`src/rtl/uart_pkg.sv`:
```
// Shared definitions for the UART transmitter front-end arbiter:
// FSM state encoding and the default byte width.
package uart_pkg;

  localparam int UART_DATA_WIDTH = 8;
  localparam int STATE_W         = 3;

  typedef enum logic [STATE_W-1:0] {
    IDLE      = 3'd0,
    LOAD      = 3'd1,
    WAIT_BUSY = 3'd2,
    WAIT_DONE = 3'd3,
    GAP       = 3'd4
  } arb_state_t;

endpackage

```
`src/rtl/rr_arbiter.sv`:
```
// Combinational rotating-priority arbiter: grants the first asserted request
// at or after ptr, wrapping cyclically.
module rr_arbiter #(
  parameter int N = 4
) (
  input  logic [N-1:0]         req,
  input  logic [$clog2(N)-1:0] ptr,
  output logic [N-1:0]         gnt,
  output logic [$clog2(N)-1:0] idx,
  output logic                 any_req
);

  localparam int IW = $clog2(N);

  // Scan from the furthest offset down so the nearest request to ptr wins.
  always_comb begin
    int            j;
    logic [IW-1:0] jj;
    j       = 0;
    jj      = '0;
    gnt     = '0;
    idx     = '0;
    any_req = |req;
    for (int k = N - 1; k >= 0; k--) begin
      j  = (int'(ptr) + k) % N;
      jj = IW'(j);
      if (req[jj]) begin
        gnt     = '0;
        gnt[jj] = 1'b1;
        idx     = jj;
      end
    end
  end

endmodule

```
`src/rtl/uart_tx_arbiter.sv`:
```
// Round-robin front end that shares one UART transmitter between NUM_REQ byte
// sources, sequencing each frame off the transmitter's busy flag.
module uart_tx_arbiter
  import uart_pkg::*;
#(
  parameter int DATA_WIDTH   = UART_DATA_WIDTH,
  parameter int NUM_REQ      = 4,
  parameter int GAP_WIDTH    = 4,
  parameter int BUSY_TIMEOUT = 7
) (
  input  logic                          clk,
  input  logic                          rst,
  input  logic [NUM_REQ-1:0]            req_valid,
  input  logic [NUM_REQ*DATA_WIDTH-1:0] req_data,
  output logic [NUM_REQ-1:0]            req_ready,
  input  logic                          cfg_par_en,
  input  logic                          cfg_par_type,
  input  logic [GAP_WIDTH-1:0]          cfg_gap,
  input  logic                          tx_busy,
  output logic [DATA_WIDTH-1:0]         tx_p_data,
  output logic                          tx_data_valid,
  output logic                          tx_par_en,
  output logic                          tx_par_type,
  output logic [$clog2(NUM_REQ)-1:0]    grant_id,
  output logic                          frame_done,
  output logic                          timeout_err
);

  localparam int IW = $clog2(NUM_REQ);
  localparam int TW = $clog2(BUSY_TIMEOUT + 1);

  arb_state_t            state_q, state_d;
  logic [IW-1:0]         ptr_q, ptr_d;
  logic [IW-1:0]         gid_q, gid_d;
  logic [DATA_WIDTH-1:0] data_q, data_d;
  logic                  pen_q, pen_d;
  logic                  ptype_q, ptype_d;
  logic [TW-1:0]         tcnt_q, tcnt_d;
  logic [GAP_WIDTH-1:0]  gcnt_q, gcnt_d;

  logic [NUM_REQ-1:0]    arb_gnt;
  logic [IW-1:0]         arb_idx;
  logic                  arb_any;
  logic [DATA_WIDTH-1:0] sel_data;

  rr_arbiter #(.N(NUM_REQ)) u_rr (
    .req     (req_valid),
    .ptr     (ptr_q),
    .gnt     (arb_gnt),
    .idx     (arb_idx),
    .any_req (arb_any)
  );

  always_comb begin
    sel_data = '0;
    for (int i = 0; i < NUM_REQ; i++) begin
      if (arb_gnt[i]) sel_data = req_data[i*DATA_WIDTH +: DATA_WIDTH];
    end
  end

  always_comb begin
    state_d       = state_q;
    ptr_d         = ptr_q;
    gid_d         = gid_q;
    data_d        = data_q;
    pen_d         = pen_q;
    ptype_d       = ptype_q;
    tcnt_d        = tcnt_q;
    gcnt_d        = gcnt_q;
    req_ready     = '0;
    tx_data_valid = 1'b0;
    frame_done    = 1'b0;
    timeout_err   = 1'b0;

    case (state_q)
      IDLE: begin
        if (arb_any && !tx_busy) begin
          req_ready = arb_gnt;
          data_d    = sel_data;
          pen_d     = cfg_par_en;
          ptype_d   = cfg_par_type;
          gid_d     = arb_idx;
          ptr_d     = (arb_idx == IW'(NUM_REQ - 1)) ? '0 : arb_idx + IW'(1);
          state_d   = LOAD;
        end
      end
      LOAD: begin
        tx_data_valid = 1'b1;
        tcnt_d        = '0;
        state_d       = WAIT_BUSY;
      end
      WAIT_BUSY: begin
        if (tx_busy) begin
          state_d = WAIT_DONE;
        end else if (tcnt_q == TW'(BUSY_TIMEOUT - 1)) begin
          // The transmitter never acknowledged the load; give up on this byte.
          timeout_err = 1'b1;
          gcnt_d      = cfg_gap;
          state_d     = GAP;
        end else begin
          tcnt_d = tcnt_q + TW'(1);
        end
      end
      WAIT_DONE: begin
        if (!tx_busy) begin
          frame_done = 1'b1;
          gcnt_d     = cfg_gap;
          state_d    = GAP;
        end
      end
      GAP: begin
        if (gcnt_q > GAP_WIDTH'(1)) gcnt_d = gcnt_q - GAP_WIDTH'(1);
        else                        state_d = IDLE;
      end
      default: state_d = IDLE;
    endcase

    // Strobes must not leak out while reset is being applied.
    if (!rst) begin
      req_ready     = '0;
      tx_data_valid = 1'b0;
      frame_done    = 1'b0;
      timeout_err   = 1'b0;
    end
  end

  always_ff @(posedge clk) begin
    if (!rst) begin
      state_q <= IDLE;
      ptr_q   <= '0;
      gid_q   <= '0;
      data_q  <= '0;
      pen_q   <= 1'b0;
      ptype_q <= 1'b0;
      tcnt_q  <= '0;
      gcnt_q  <= '0;
    end else begin
      state_q <= state_d;
      ptr_q   <= ptr_d;
      gid_q   <= gid_d;
      data_q  <= data_d;
      pen_q   <= pen_d;
      ptype_q <= ptype_d;
      tcnt_q  <= tcnt_d;
      gcnt_q  <= gcnt_d;
    end
  end

  assign tx_p_data   = data_q;
  assign tx_par_en   = pen_q;
  assign tx_par_type = ptype_q;
  assign grant_id    = gid_q;

endmodule

```
`config.mk`:
```
export PLATFORM = ihp-sg13g2
export DESIGN_NAME = uart_tx_arbiter
export DESIGN_NICKNAME = d
export VERILOG_FILES = /design/src/rtl/uart_pkg.sv /design/src/rtl/rr_arbiter.sv /design/src/rtl/uart_tx_arbiter.sv
export SDC_FILE = /design/constraint.sdc
export NUM_CORES = 1
export LEC_CHECK = 0
export ABC_AREA = 1
export BUFFER_PORTS_ARGS = -buffer_cell sg13g2_buf_1
export CORE_MARGIN = 30
export CORE_UTILIZATION = 50
export DETAILED_ROUTE_END_ITERATION = 8
export GPL_ROUTABILITY_DRIVEN = 0
export PLACE_DENSITY = 0.87
export SYNTH_ARGS = -nofsm -noshare
export SYNTH_HDL_FRONTEND = slang
export SYNTH_SLANG_ARGS = --single-unit
```
`constraint.sdc`:
```
create_clock -name clk -period 2.4 [get_ports clk]
set_input_delay 0.48 -clock clk [delete_from_list [all_inputs] [get_ports clk]]
set_output_delay 0.48 -clock clk [all_outputs]
set_load 0.02 [all_outputs]
```
## Word-level counts from Yosys, hierarchy flattened

Index checks and enable logic that the tools add are counted.

| operators by class | value |
|---|---|
| reductions and logical operators | 14 |
| equal/unequal tests | 14 |
| $lt $le $gt $ge | 9 |
| add/sub/neg operators | 6 |
| mux-type cells | 55 |

Operator list:

| operator | count |
|---|---|
| 4-bit 2-to-1 mux | 11 |
| 8-bit 2-to-1 mux | 4 |
| 3-bit 2-to-1 mux | 7 |
| 1-bit 2-to-1 mux | 17 |
| 3-bit case mux with 5 select lines | 1 |
| 2-bit inequality test, second input constant | 7 |
| 2-bit by 3-bit < comparator with 1-bit output, second input constant | 4 |
| 4-bit case mux with 3 select lines | 1 |
| 2-bit 2-to-1 mux | 5 |
| 1-bit binary-select mux with 2-bit select | 4 |
| 1-bit demux with 2-bit select | 4 |
| 2-bit by 1-bit greater-or-equal comparator with 1-bit output, second input constant | 4 |
| 3-bit by 2-bit == test with 1-bit output, second input constant | 2 |
| 3-bit == test, second input constant | 2 |
| 3-bit case mux with 2 select lines | 1 |
| 1-bit logical AND | 5 |
| 5-bit AND reduction | 1 |
| 2-bit by 1-bit adder with 2-bit output, second input constant | 2 |
| 2-bit adder, second input constant | 2 |
| 4-bit by 1-bit greater-than comparator with 1-bit output, second input constant | 1 |
| 4-bit AND reduction | 1 |
| 4-bit OR reduction | 1 |
| 4-bit by 1-bit subtractor with 4-bit output, second input constant | 1 |
| 3-bit by 1-bit adder with 3-bit output, second input constant | 1 |
| 9 further kinds | 9 |

| storage, ports and cells | value |
|---|---|
| register bits | 24 |
| logic and storage cells | 106 |
| bits of input ports | 45 |

## Logic depth before layout (Yosys ltp)

Gate-level depths: netlist (run 1).

| logic depth | value |
|---|---|
| word-level depth | 13 |
| mapped depth | 16 |
| mapped depth without buffers | 14 |

## Cells and area by module

From an unflattened synthesis (run 1), not the netlist that was laid out.

| unflattened totals | value |
|---|---|
| cell total of the unflattened synthesis | 295 |
| area, all modules | 3568.6 sq um |

By module, submodules not included:

| module | instances | cells each | area an instance (sq um) | seq. area each (sq um) |
|---|---|---|---|---|
| uart_tx_arbiter | 1 | 224 | 2944.5 | 1175.7 |
| rr_arbiter | 1 | 71 | 624.1 | 0.0 |

## Worst setup path before layout (run 1)

No wires, ideal clock.

| path | value |
|---|---|
| kind | in2out |
| from | input req_valid[1] |
| to | output req_ready[0] |
| data arrival time | 1215 ps |
| setup slack | 705 ps |
| stages on the path | 7 |
| buffers on the path | 1 |
| cell sequence | inv_1 -> a21o_1 -> nor2b_1 -> buf_2 -> inv_4 -> nor2_1 -> nor2b_1 |

| on the way | value |
|---|---|
| longest elaborated chain between the ends | 9 |
| elaborated cells between the ends (all ways) | 17 |
| those cells by class | mux: 15; reduce/logical: 2 |

RTL lines:

| what | RTL line | RTL |
|---|---|---|
| start: declaration | uart_tx_arbiter.sv:13 | `input logic [NUM_REQ-1:0] req_valid,` |
| 1-bit binary-select mux with 2-bit select | rr_arbiter.sv:27 | `if (req[jj]) begin` |
| 1-bit 2-to-1 mux (not written as such) | rr_arbiter.sv:27 |  |
| 4-bit 2-to-1 mux (4 in series) | rr_arbiter.sv:27 |  |
| 4-bit 2-to-1 mux * | uart_tx_arbiter.sv:77 | `if (arb_any && !tx_busy) begin` |
| 4-bit 2-to-1 mux * | uart_tx_arbiter.sv:75 | `case (state_q)` |
| 4-bit 2-to-1 mux * | uart_tx_arbiter.sv:119 | `if (!rst) begin` |
| end: declaration | uart_tx_arbiter.sv:15 | `output logic [NUM_REQ-1:0] req_ready,` |

Every way passes the cells marked *; elsewhere a longest branch is shown, timed or not. The select of a mux whose other input is x is not followed.

## Worst setup path after layout (run 1)

| path | value |
|---|---|
| from | register ptr_q[0] |
| to | output req_ready[1] |

| on the way | value |
|---|---|
| longest elaborated chain between the ends | 12 |
| elaborated cells between the ends (all ways) | 38 |
| those cells by class | add/sub: 3; order compare: 8; mux: 23; reduce/logical: 4 |

RTL lines:

| what | RTL line | RTL |
|---|---|---|
| start: declaration | uart_tx_arbiter.sv:33 | `logic [IW-1:0] ptr_q, ptr_d;` |
| start signal: assignment | uart_tx_arbiter.sv:139 | `ptr_q <= ptr_d;` |
| 2-bit adder | rr_arbiter.sv:25 | `j = (int'(ptr) + k) % N;` |
| 2-bit by 3-bit < comparator with 1-bit output (not written as such) or 2-bit by 1-bit greater-or-equal comparator with 1-bit output (tied branches) | rr_arbiter.sv:29 | `gnt[jj] = 1'b1;` |
| 1-bit logical AND (not written as such) | rr_arbiter.sv:29 |  |
| 1-bit 2-to-1 mux (not written as such) | rr_arbiter.sv:29 |  |
| 1-bit demux with 2-bit select | rr_arbiter.sv:29 |  |
| 4-bit 2-to-1 mux (3 in series) | rr_arbiter.sv:27 |  |
| 4-bit 2-to-1 mux * | rr_arbiter.sv:27 |  |
| 4-bit 2-to-1 mux * | uart_tx_arbiter.sv:77 |  |
| 4-bit 2-to-1 mux * | uart_tx_arbiter.sv:75 |  |
| 4-bit 2-to-1 mux * | uart_tx_arbiter.sv:119 |  |

Marked as above.

==> results of run 1 <==
[state kept, by name, indices dropped and copies added, names as in the netlist]
signal	count
tx_p_data	8
gcnt_q	4
state_q	3
tcnt_q	3
grant_id	2
ptr_q	2
tx_par_en	1
tx_par_type	1
[metal layers]
| metal | global-route usage | up-vias | part of all wire |
|---|---|---|---|
| Metal3 | 0.0831 | 42 | 0.43 |
| Metal4 | 0 | 0 | 0.030 |
| Metal5 | 0 | - | 0 |
| Metal1 | - | 1093 | - |
| Metal2 | 0.129 | 812 | 0.54 |
[worst max-delay path by stage]
stage                 startpoint            to  slack [ns]  cells past startpoint
finish                  ptr_q[0]  req_ready[1]        0.33                     13
global route            ptr_q[0]  req_ready[1]        0.15                     13
CTS                     ptr_q[0]  req_ready[1]        0.34                     13
detailed placement  req_valid[2]  req_ready[0]        0.42                      8
global placement    req_valid[1]  req_ready[2]        0.52                     14
floorplan           req_valid[1]  req_ready[0]        0.70                      7
[critical path, cell delays in order (launching register included)]
cell and delay (ns):
dfrbpq_1 0.29, buf_1 0.18, inv_8 0.04, buf_1 0.13, nand3_1 0.09, nand2_2 0.08, inv_2 0.04, nand2_2 0.06
nor2_1 0.08, nand2_2 0.07, nand2_2 0.04, nand2_1 0.07, nor2b_1 0.07, buf_1 0.14
[Yosys cell counts]
master and number:
nand2_1 46, inv_1 34, a21oi_1 25, dfrbpq_1 24
nand3_1 24, nor2_1 23, o21ai_1 18, nand2_2 16
nor2b_2 16, nor2b_1 15, nor2_2 9, nor3_1 8
inv_2 4, and2_1 3, buf_2 3, a21o_1 2
a21oi_2 2, buf_1 2, buf_16 2, nand2b_1 2
nor4_1 2, buf_8 1, inv_4 1, inv_8 1
nand4_1 1, tiehi 1
[layout make-up]
type                            count  area share
Clock buffer                        5      0.0175
Inverter                           40      0.0586
Multi-Input combinational cell    212       0.464
Sequential cell                    24       0.283
Tie cell                           24      0.0420
Timing Repair Buffer               77       0.135
[cells by family after synthesis]
family | Yosys count | synth area share
compound gates | 47 | 0.127
buf+inv | 48 | 0.114
other cells | 1 | 0.00207
flops | 24 | 0.335
simple gates | 165 | 0.422
[report_power, final]
part | switching, uW | internal, uW | total (uW)
Combinational | 537 | 334 | 871
Sequential | 51.9 | 703 | 755
Clock | 84.3 | 76.9 | 161
Total | 674 | 1110 | 1790
[through the flow]
step | cells | util
after detailed placement | 377 | 0.590
after global routing | 382 | 0.601
after CTS | 382 | 0.601
after global placement | 377 | 0.590
final | 382 | 0.601
after floorplan | 308 | -
==> out/metrics.csv, run 1 <==
metric,value,unit
postLayoutCellArea,0.00415,mm^2
yosys.area.top_type,dfrbpq_1,
slew_viol_final,0,
cts_buffer_depth,2,
final_cell_mix,"buf_1 (77), nand2_1 (46), inv_1 (34), a21oi_1 (25)",
clock_sinks,24,
ys_types,26,
syn_inst,285,
fp-row-count,22,
setup_tns,0,ns
multiInputGateArea,0.00193,mm^2
cts_buffers,5,
syn_avg_cell_area,12.3,um^2
io_pins,64,
die_area,0.0207,mm^2
worstReg2RegEnd,tx_p_data[0],
critPathRequiredTime,1.92,ns
synthToLayoutAreaGrowth,18.3,%
worstSkewPairLatency,0.19,ns
holdCritStartpoint,grant_id[0],
finalPower,1790,uW
ys_seq_area_frac,0.335,
startpoint_type,register,
taps,0,
worstMarginPinSlew,0.205,ns
vdd_drop_max,3220,uV
leakagePower,0.185,uW
yosys-top-cells-area,"dfrbpq_1 (34%), nand2_1 (9.5%), a21oi_1 (6.5%), nand3_1 (6.2%), nor2b_2 (5.8%)",
wl_metal2,4.18,mm
start_util,0.508,
cts_tree,built,
cts.hold.buffers_added,0,
critical_path_class,register to primary output,
fillers,416,
whs_path_depth,2,
routed-wl-metal4,229,um
die_x,144,um
io_buffers,63,
final-seq-area,0.00118,mm^2
rsz0062_at_grt,no,
grt_pass1_vias,2055,
rrSetupSlack,0.74,ns
die-height,144,um
finalHoldViolations,0,
hold_class,register to register,
dp_hpwl,6.72,mm
final_common_cell,buf_1,
finalCritPeriodShare,0.862,
r2r_start,ptr_q[0],
routed-wl-metal3,3.33,mm
fin_hold_ws,0.307,ns
antenna_cells,0,
track_usage,0.0518,
synthesis.area,0.00351,mm^2
cp-end-kind,primary output,
period_needed,2.07,ns
grt_max_degree,9,
dr.pass1.iters,4,
timing.final.setup_violations,0,
maxSlewHeadroom,0.918,
whs_endpoint,grant_id[0],
cts_resized,0,
drv_fanout,0,
worstPathArrival,1.59,ns
nets,429,
setup_slack,0.332,ns
core-area,0.00691,mm^2
cts_max_level,2,
power_density,431,mW/mm^2
wl_per_cell,20.3,um
yosys_warnings,1,
reg2reg_depth,15,
drt-vias-per-instance,5.10,
finClkSkew,0.00315,ns
grt_antenna_before_repair,0,
grt_pass1_wl,12.2,mm
via_count,1947,
root_buffer,buf_4,
cts.clk_slew.worst_paths,0.05,ns
ant_nets,0,
crit_path_max_fanout,8,
max_freq,484,MHz
yosysTopAreaCellShare,0.335,
drive_gt1_frac,0.141,
ys_ff_latch,24,
wl,7.74,mm
placed_area,0.00408,mm^2
dp_slack,0.419,ns
cap_violations,0,
status,finished clean,
cts_setup_buffers,0,
drt_iter0_drc,133,
drc,0,
overflow,0,
Power figures use the tool's default switching activity.
==> run 2, diff against run 1 <==
Settings changed: CORE_ASPECT_RATIO set to 1.75, PLACE_DENSITY 0.87 to 0.75.
==> run 2 against run 1 <==
Against the previous run:
- setup slack better by 0.077 ns
- sequential power hardly changed
- worst hold slack better by 0.0028 ns
- critical path type unchanged
- critical endpoint unchanged
- largest power group unchanged
- highest routed layer unchanged
==> out/metrics.csv, run 2 (synthesis gave the netlist of run 1 again) <==
metric,value,unit,change
dr.pass1.iters,4,,unchanged
start_util,0.509,,was 0.508
core-area,0.00689,mm^2,was 0.00691 mm^2
slew_viol_final,0,,unchanged
drt_iter0_drc,151,,was 133
period_needed,1.99,ns,was 2.07 ns
dp_hpwl,7.13,mm,was 6.72 mm
cts_resized,0,,unchanged
io_buffers,63,,unchanged
cp_slowest_cell,dfrbpq_1,,unchanged
cp-end-kind,primary output,,unchanged
whs_path_depth,2,,unchanged
max_freq,502,MHz,was 484 MHz
clock_sinks,24,,unchanged
cts_max_level,2,,unchanged
die_x,123,um,was 144 um
root_buffer,buf_4,,unchanged
netSwitchingFraction,0.379,,was 0.377
final_common_cell,buf_1,,unchanged
fillers,409,,was 416
fp-row-count,29,,was 22
startpoint_type,register,,unchanged
cts_buffer_depth,2,,unchanged
combPwrFrac,0.490,,was 0.487
finalHoldViolations,0,,unchanged
io_pins,64,,unchanged
largest_reg_flops,8,,unchanged
critical_path_class,register to primary output,,unchanged
drive_gt1_frac,0.141,,unchanged
power_density,432,mW/mm^2,was 431 mW/mm^2
p_int,1110,uW,about the same
leakagePower,0.183,uW,was 0.185 uW
maxSlewHeadroom,0.905,,was 0.918
worstPathArrival,1.51,ns,was 1.59 ns
pwr-share-clk,0.090,,about the same
critPathMaxStageDelay,0.25,ns,was 0.29 ns
holdCritStartpoint,tcnt_q[1],,was grant_id[0]
p_sw,679,uW,was 674 uW
final_cell_mix,"buf_1 (77), nand2_1 (46), inv_1 (34), a21oi_1 (25)",,unchanged
cap_violations,0,,unchanged
fin_util,0.602,,was 0.601
antenna_cells,0,,unchanged
cp_top_family,simple AND/OR/NAND/NOR gates,,unchanged
via_count,1979,,"was 1,947"
p_seq_frac,0.419,,was 0.422
wl_per_cell,21.5,um,was 20.3 um
taps,0,,unchanged
cts_setup_buffers,0,,unchanged
worstPathCellList,buf_1 -> nor2_2 -> nor2_2 -> nor2_1 -> inv_1 -> nand2_2 -> nor2_1 -> nand2_2 -> nand2_2 -> nand2_1 -> nor2b_1 -> buf_1,,was buf_1 -> inv_8 -> buf_1 -> nand3_1 -> nand2_2 -> inv_2 -> nand2_2 -> nor2_1 -> nand2_2 -> nand2_2 -> nand2_1 -> nor2b_1 -> buf_1
cp-startpoint,ptr_q[0],,unchanged
grt_antenna_before_repair,0,,unchanged
status,finished clean,,unchanged
reg2reg_depth,13,,was 15
cts_tree,built,,unchanged
vdd_drop_max,4290,uV,was 3220 uV
critPathRequiredTime,1.92,ns,about the same
final-seq-area,0.00118,mm^2,unchanged
ant_nets,0,,unchanged
drt-vias-per-instance,5.18,,was 5.10
path_common_cell,nand2_2,,unchanged
setup_tns,0,ns,unchanged
worstSkewPairLatency,0.19,ns,about the same
cp.depth,12,,was 13
grt_max_degree,9,,unchanged
die-height,171,um,was 144 um
die_area,0.0211,mm^2,was 0.0207 mm^2
drv_fanout,0,,unchanged
cts.clk_slew.worst_paths,0.05,ns,about the same
grt_pass1_wl,12.3,mm,was 12.2 mm
wl,8.21,mm,was 7.74 mm
synthToLayoutAreaGrowth,18.3,%,unchanged
grt_pass1_vias,1872,,"was 2,055"
crit_buf_inv,3,,was 5
hold_class,register to register,,unchanged
nets,429,,unchanged
crit_path_max_fanout,8,,unchanged
r2r_start,ptr_q[0],,unchanged
finalCritPeriodShare,0.830,,was 0.862
overflow,0,,unchanged
cts.hold.buffers_added,0,,unchanged
drc,0,,unchanged
timing.final.setup_violations,0,,unchanged
finClkSkew,0.00331,ns,was 0.00315 ns
track_usage,0.0532,,was 0.0518
worstMarginPinSlew,0.238,ns,was 0.205 ns
multiInputGateArea,0.00193,mm^2,unchanged
cts_buffers,5,,unchanged
rsz0062_at_grt,no,,unchanged
==> run 2: cell counts in the layout (fill, tap and decap cells not counted) <==
Identical to the previous run, type by type.
==> run 2: tightest hold or removal path, stage by stage (launching register included) <==
cell	delay, ns
dfrbpq_1	0.18
nor2_1	0.06
nor3_1	0.04
==> run 2: routing by layer <==
metal,wire (um),track usage,share of wire,up-vias
Metal4,560,0.00269,0.068,0
Metal5,0,0,0,-
Metal3,2800,0.0629,0.34,63
Metal2,4840,0.161,0.59,821
Metal1,-,-,-,1095
==> run 2: per-stage QoR <==
stage               std cells  area (um^2)  total power (uW)  hold WS [ns]  setup WS [ns]
finish                    382         4150              1790         0.310          0.409
global route              382         4150              1920         0.340          0.255
CTS                       382         4150              1810         0.311          0.392
detailed placement        377         4080              1640         0.299          0.486
global placement          377         4080              1630         0.290          0.519
floorplan                 308         3670              1470         0.278          0.705
==> run 2: final cells by class <==
type,instances,area share
Clock buffer,5,0.0175
Inverter,40,0.0586
Multi-Input combinational cell,212,0.464
Sequential cell,24,0.283
Tie cell,24,0.0420
Timing Repair Buffer,77,0.135
==> run 2: final timing paths <==
check	slack (ns)	endpoint
max	0.41	req_ready[1]
min	0.31	tcnt_q[1]
max reg2reg	0.79	tx_p_data[3]
min reg2reg	0.31	tcnt_q[1]
==> run 2: power groups by stage <==
| stage | clock (uW) | combinational, uW | sequential, uW |
|---|---|---|---|
| floorplan | 0 | 688 | 786 |
| global placement | 0 | 872 | 758 |
| detailed placement | 0 | 883 | 761 |
| CTS | 167 | 886 | 753 |
| global route | 181 | 980 | 761 |
| finish | 162 | 879 | 752 |
==> run 3, diff against run 2 <==
Settings changed: CORE_UTILIZATION 50 to 49, PLACE_DENSITY 0.75 to 0.77.
Clock period 2.4 ns to 1.7 ns, I/O delays scaled along.
==> run 3 against run 2 <==
Against the previous run:
- clock-buffer cell count unchanged
- routed wire length rose by 4.0%
- worst hold slack lost 0.0055 ns
- sequential power rose by 42%
- cell count increased by 1.3%
- combinational power rose by 50%
- critical path depth unchanged
- first-iteration DRC count is 15% lower
- non-clock buffer count rose by 5
- clock power grew 41%
- core utilization grew 0.85 points
- sequential cell count unchanged
- highest routed layer unchanged
==> out/metrics.csv, run 3 (synthesis gave the netlist of run 1 again) <==
metric,value,unit,change
setup_slack,0.0808,ns,was 0.409 ns
grt_pass1_vias,1915,,"was 1,872"
die_x,124,um,was 123 um
wl_per_cell,22.1,um,was 21.5 um
maxSlewHeadroom,0.898,,was 0.905
drt_iter0_drc,129,,was 151
antenna_cells,0,,unchanged
cts_max_level,2,,unchanged
track_usage,0.0537,,was 0.0532
power_density,617,mW/mm^2,was 432 mW/mm^2
worstPathCellList,buf_8 -> nor2_2 -> nand2_1 -> nand2_1 -> nand4_1 -> nand2_1 -> nand2_1 -> nand2_1 -> nand2_1 -> nand2_2 -> and2_1 -> buf_8,,was buf_1 -> nor2_2 -> nor2_2 -> nor2_1 -> inv_1 -> nand2_2 -> nor2_1 -> nand2_2 -> nand2_2 -> nand2_1 -> nor2b_1 -> buf_1
crit_path_max_fanout,8,,unchanged
dp_hpwl,7.27,mm,was 7.13 mm
setup_tns,0,ns,unchanged
io_buffers,63,,unchanged
critical_path_class,register to primary output,,unchanged
status,finished clean,,unchanged
period_needed,1.62,ns,
cp_slowest_cell,dfrbpq_2,,was dfrbpq_1
drt-vias-per-instance,5.18,,about the same
timing.final.setup_violations,0,,unchanged
finClkSkew,0.00356,ns,was 0.00331 ns
cp-end-kind,primary output,,unchanged
finalHoldViolations,0,,unchanged
ant_nets,0,,unchanged
critPathRequiredTime,1.36,ns,was 1.92 ns
dr.pass1.iters,4,,unchanged
nets,434,,was 429
taps,0,,unchanged
core-area,0.00695,mm^2,was 0.00689 mm^2
die_area,0.0213,mm^2,was 0.0211 mm^2
fp-row-count,29,,unchanged
clock_sinks,24,,unchanged
slew_viol_final,0,,unchanged
worstSkewPairLatency,0.19,ns,about the same
drive_gt1_frac,0.168,,was 0.141
leakagePower,0.178,uW,was 0.183 uW
cts_buffer_depth,2,,unchanged
finalCritPeriodShare,0.952,,
cts.hold.buffers_added,0,,unchanged
grt_antenna_before_repair,0,,unchanged
worstPathArrival,1.28,ns,was 1.51 ns
overflow,0,,unchanged
grt_max_degree,9,,unchanged
final_cell_mix,"buf_1 (77), nand2_1 (45), inv_1 (33), a21oi_1 (25)",,"was buf_1 (77), nand2_1 (46), inv_1 (34), a21oi_1 (25)"
final_common_cell,buf_1,,unchanged
wl,8.54,mm,was 8.21 mm
cts_buffers,5,,unchanged
cts_tree,built,,unchanged
cap_violations,0,,unchanged
dp_slack,0.0635,ns,was 0.486 ns
synthToLayoutAreaGrowth,20.9,%,was 18.3%
critPathMaxStageDelay,0.20,ns,was 0.25 ns
via_count,2005,,"was 1,979"
drv_fanout,0,,unchanged
vdd_drop_max,7450,uV,was 4290 uV
grt_pass1_wl,12.5,mm,was 12.3 mm
hold_class,primary input to register,,was register to register
start_util,0.505,,was 0.509
startpoint_type,register,,unchanged
path_common_cell,nand2_1,,was nand2_2
die-height,172,um,was 171 um
max_freq,618,MHz,
worstMarginPinSlew,0.257,ns,was 0.238 ns
largest_reg_flops,8,,unchanged
drc,0,,unchanged
io_pins,64,,unchanged
cts.clk_slew.worst_paths,0.05,ns,about the same
root_buffer,buf_4,,unchanged
rsz0062_at_grt,yes,,was no
run 3: changes by cell type in the layout (fill, tap and decap cells not counted), moves of 2 or more:
cell	previous run	this run
dfrbpq_1	24	22
buf_2	0	3
dfrbpq_2	0	2
buf_8	0	2
run 3: area by class of cell:
| cell class | count | area (um^2) |
|---|---|---|
| Clock buffer | 5 | 72.6 |
| Fill cell | 441 | 2710 |
| Tie cell | 24 | 174 |
| Inverter | 40 | 245 |
| Sequential cell | 24 | 1180 |
| Timing Repair Buffer | 82 | 633 |
| Multi-Input combinational cell | 212 | 1940 |
run 3: timing repair:
action,4_1_cts,5_1_grt
endpoints found under the hold margin,0,0
endpoints found under the setup margin,3,4
pin swaps,1,3
setup buffers,0,3
resized for setup,2,10
gates cloned,0,0
run 3: final timing paths:
check	startpoint	endpoint	slack [ns]	cells after the start
hold / removal	cfg_par_type	tx_par_type	0.30	3
setup reg to reg	ptr_q[0]	tx_p_data[1]	0.24	14
setup / recovery	ptr_q[0]	req_ready[2]	0.08	12
hold reg to reg	grant_id[0]	grant_id[0]	0.31	2
run 3: power breakdown:
part | switching, uW | total (uW) | internal, uW
logic | 806 | 1320 | 516
registers | 69.3 | 1070 | 996
clock network | 119 | 228 | 109
run 3: critical path: cells and delay by family (launching register included):
| family | cells | cell delay (ns) |
|---|---|---|
| DFF | 1 | 0.20 |
| buffers and inverters | 2 | 0.17 |
| and+or+nand+nor | 10 | 0.71 |
run 3: per-layer routing:
layer   vias up  part of all wire  GRT usage  wire (um)
Metal1     1102                 -          -          -
Metal2      862              0.64      0.162       5480
Metal3       41              0.33     0.0654       2840
Metal4        0             0.026    0.00111        221
Metal5        -                 0          0          0
run 3: through the flow:
stage               std cells  hold WS [ns]  total power [uW]  instance area, um^2   util
floorplan                 308         0.278              2080                 3670      -
global placement          379         0.294              2330                 4100  0.590
detailed placement        379         0.296              2350                 4100  0.590
CTS                       384         0.298              2580                 4170  0.601
global route              387         0.292              2800                 4240  0.611
finish                    387         0.304              2620                 4240  0.611
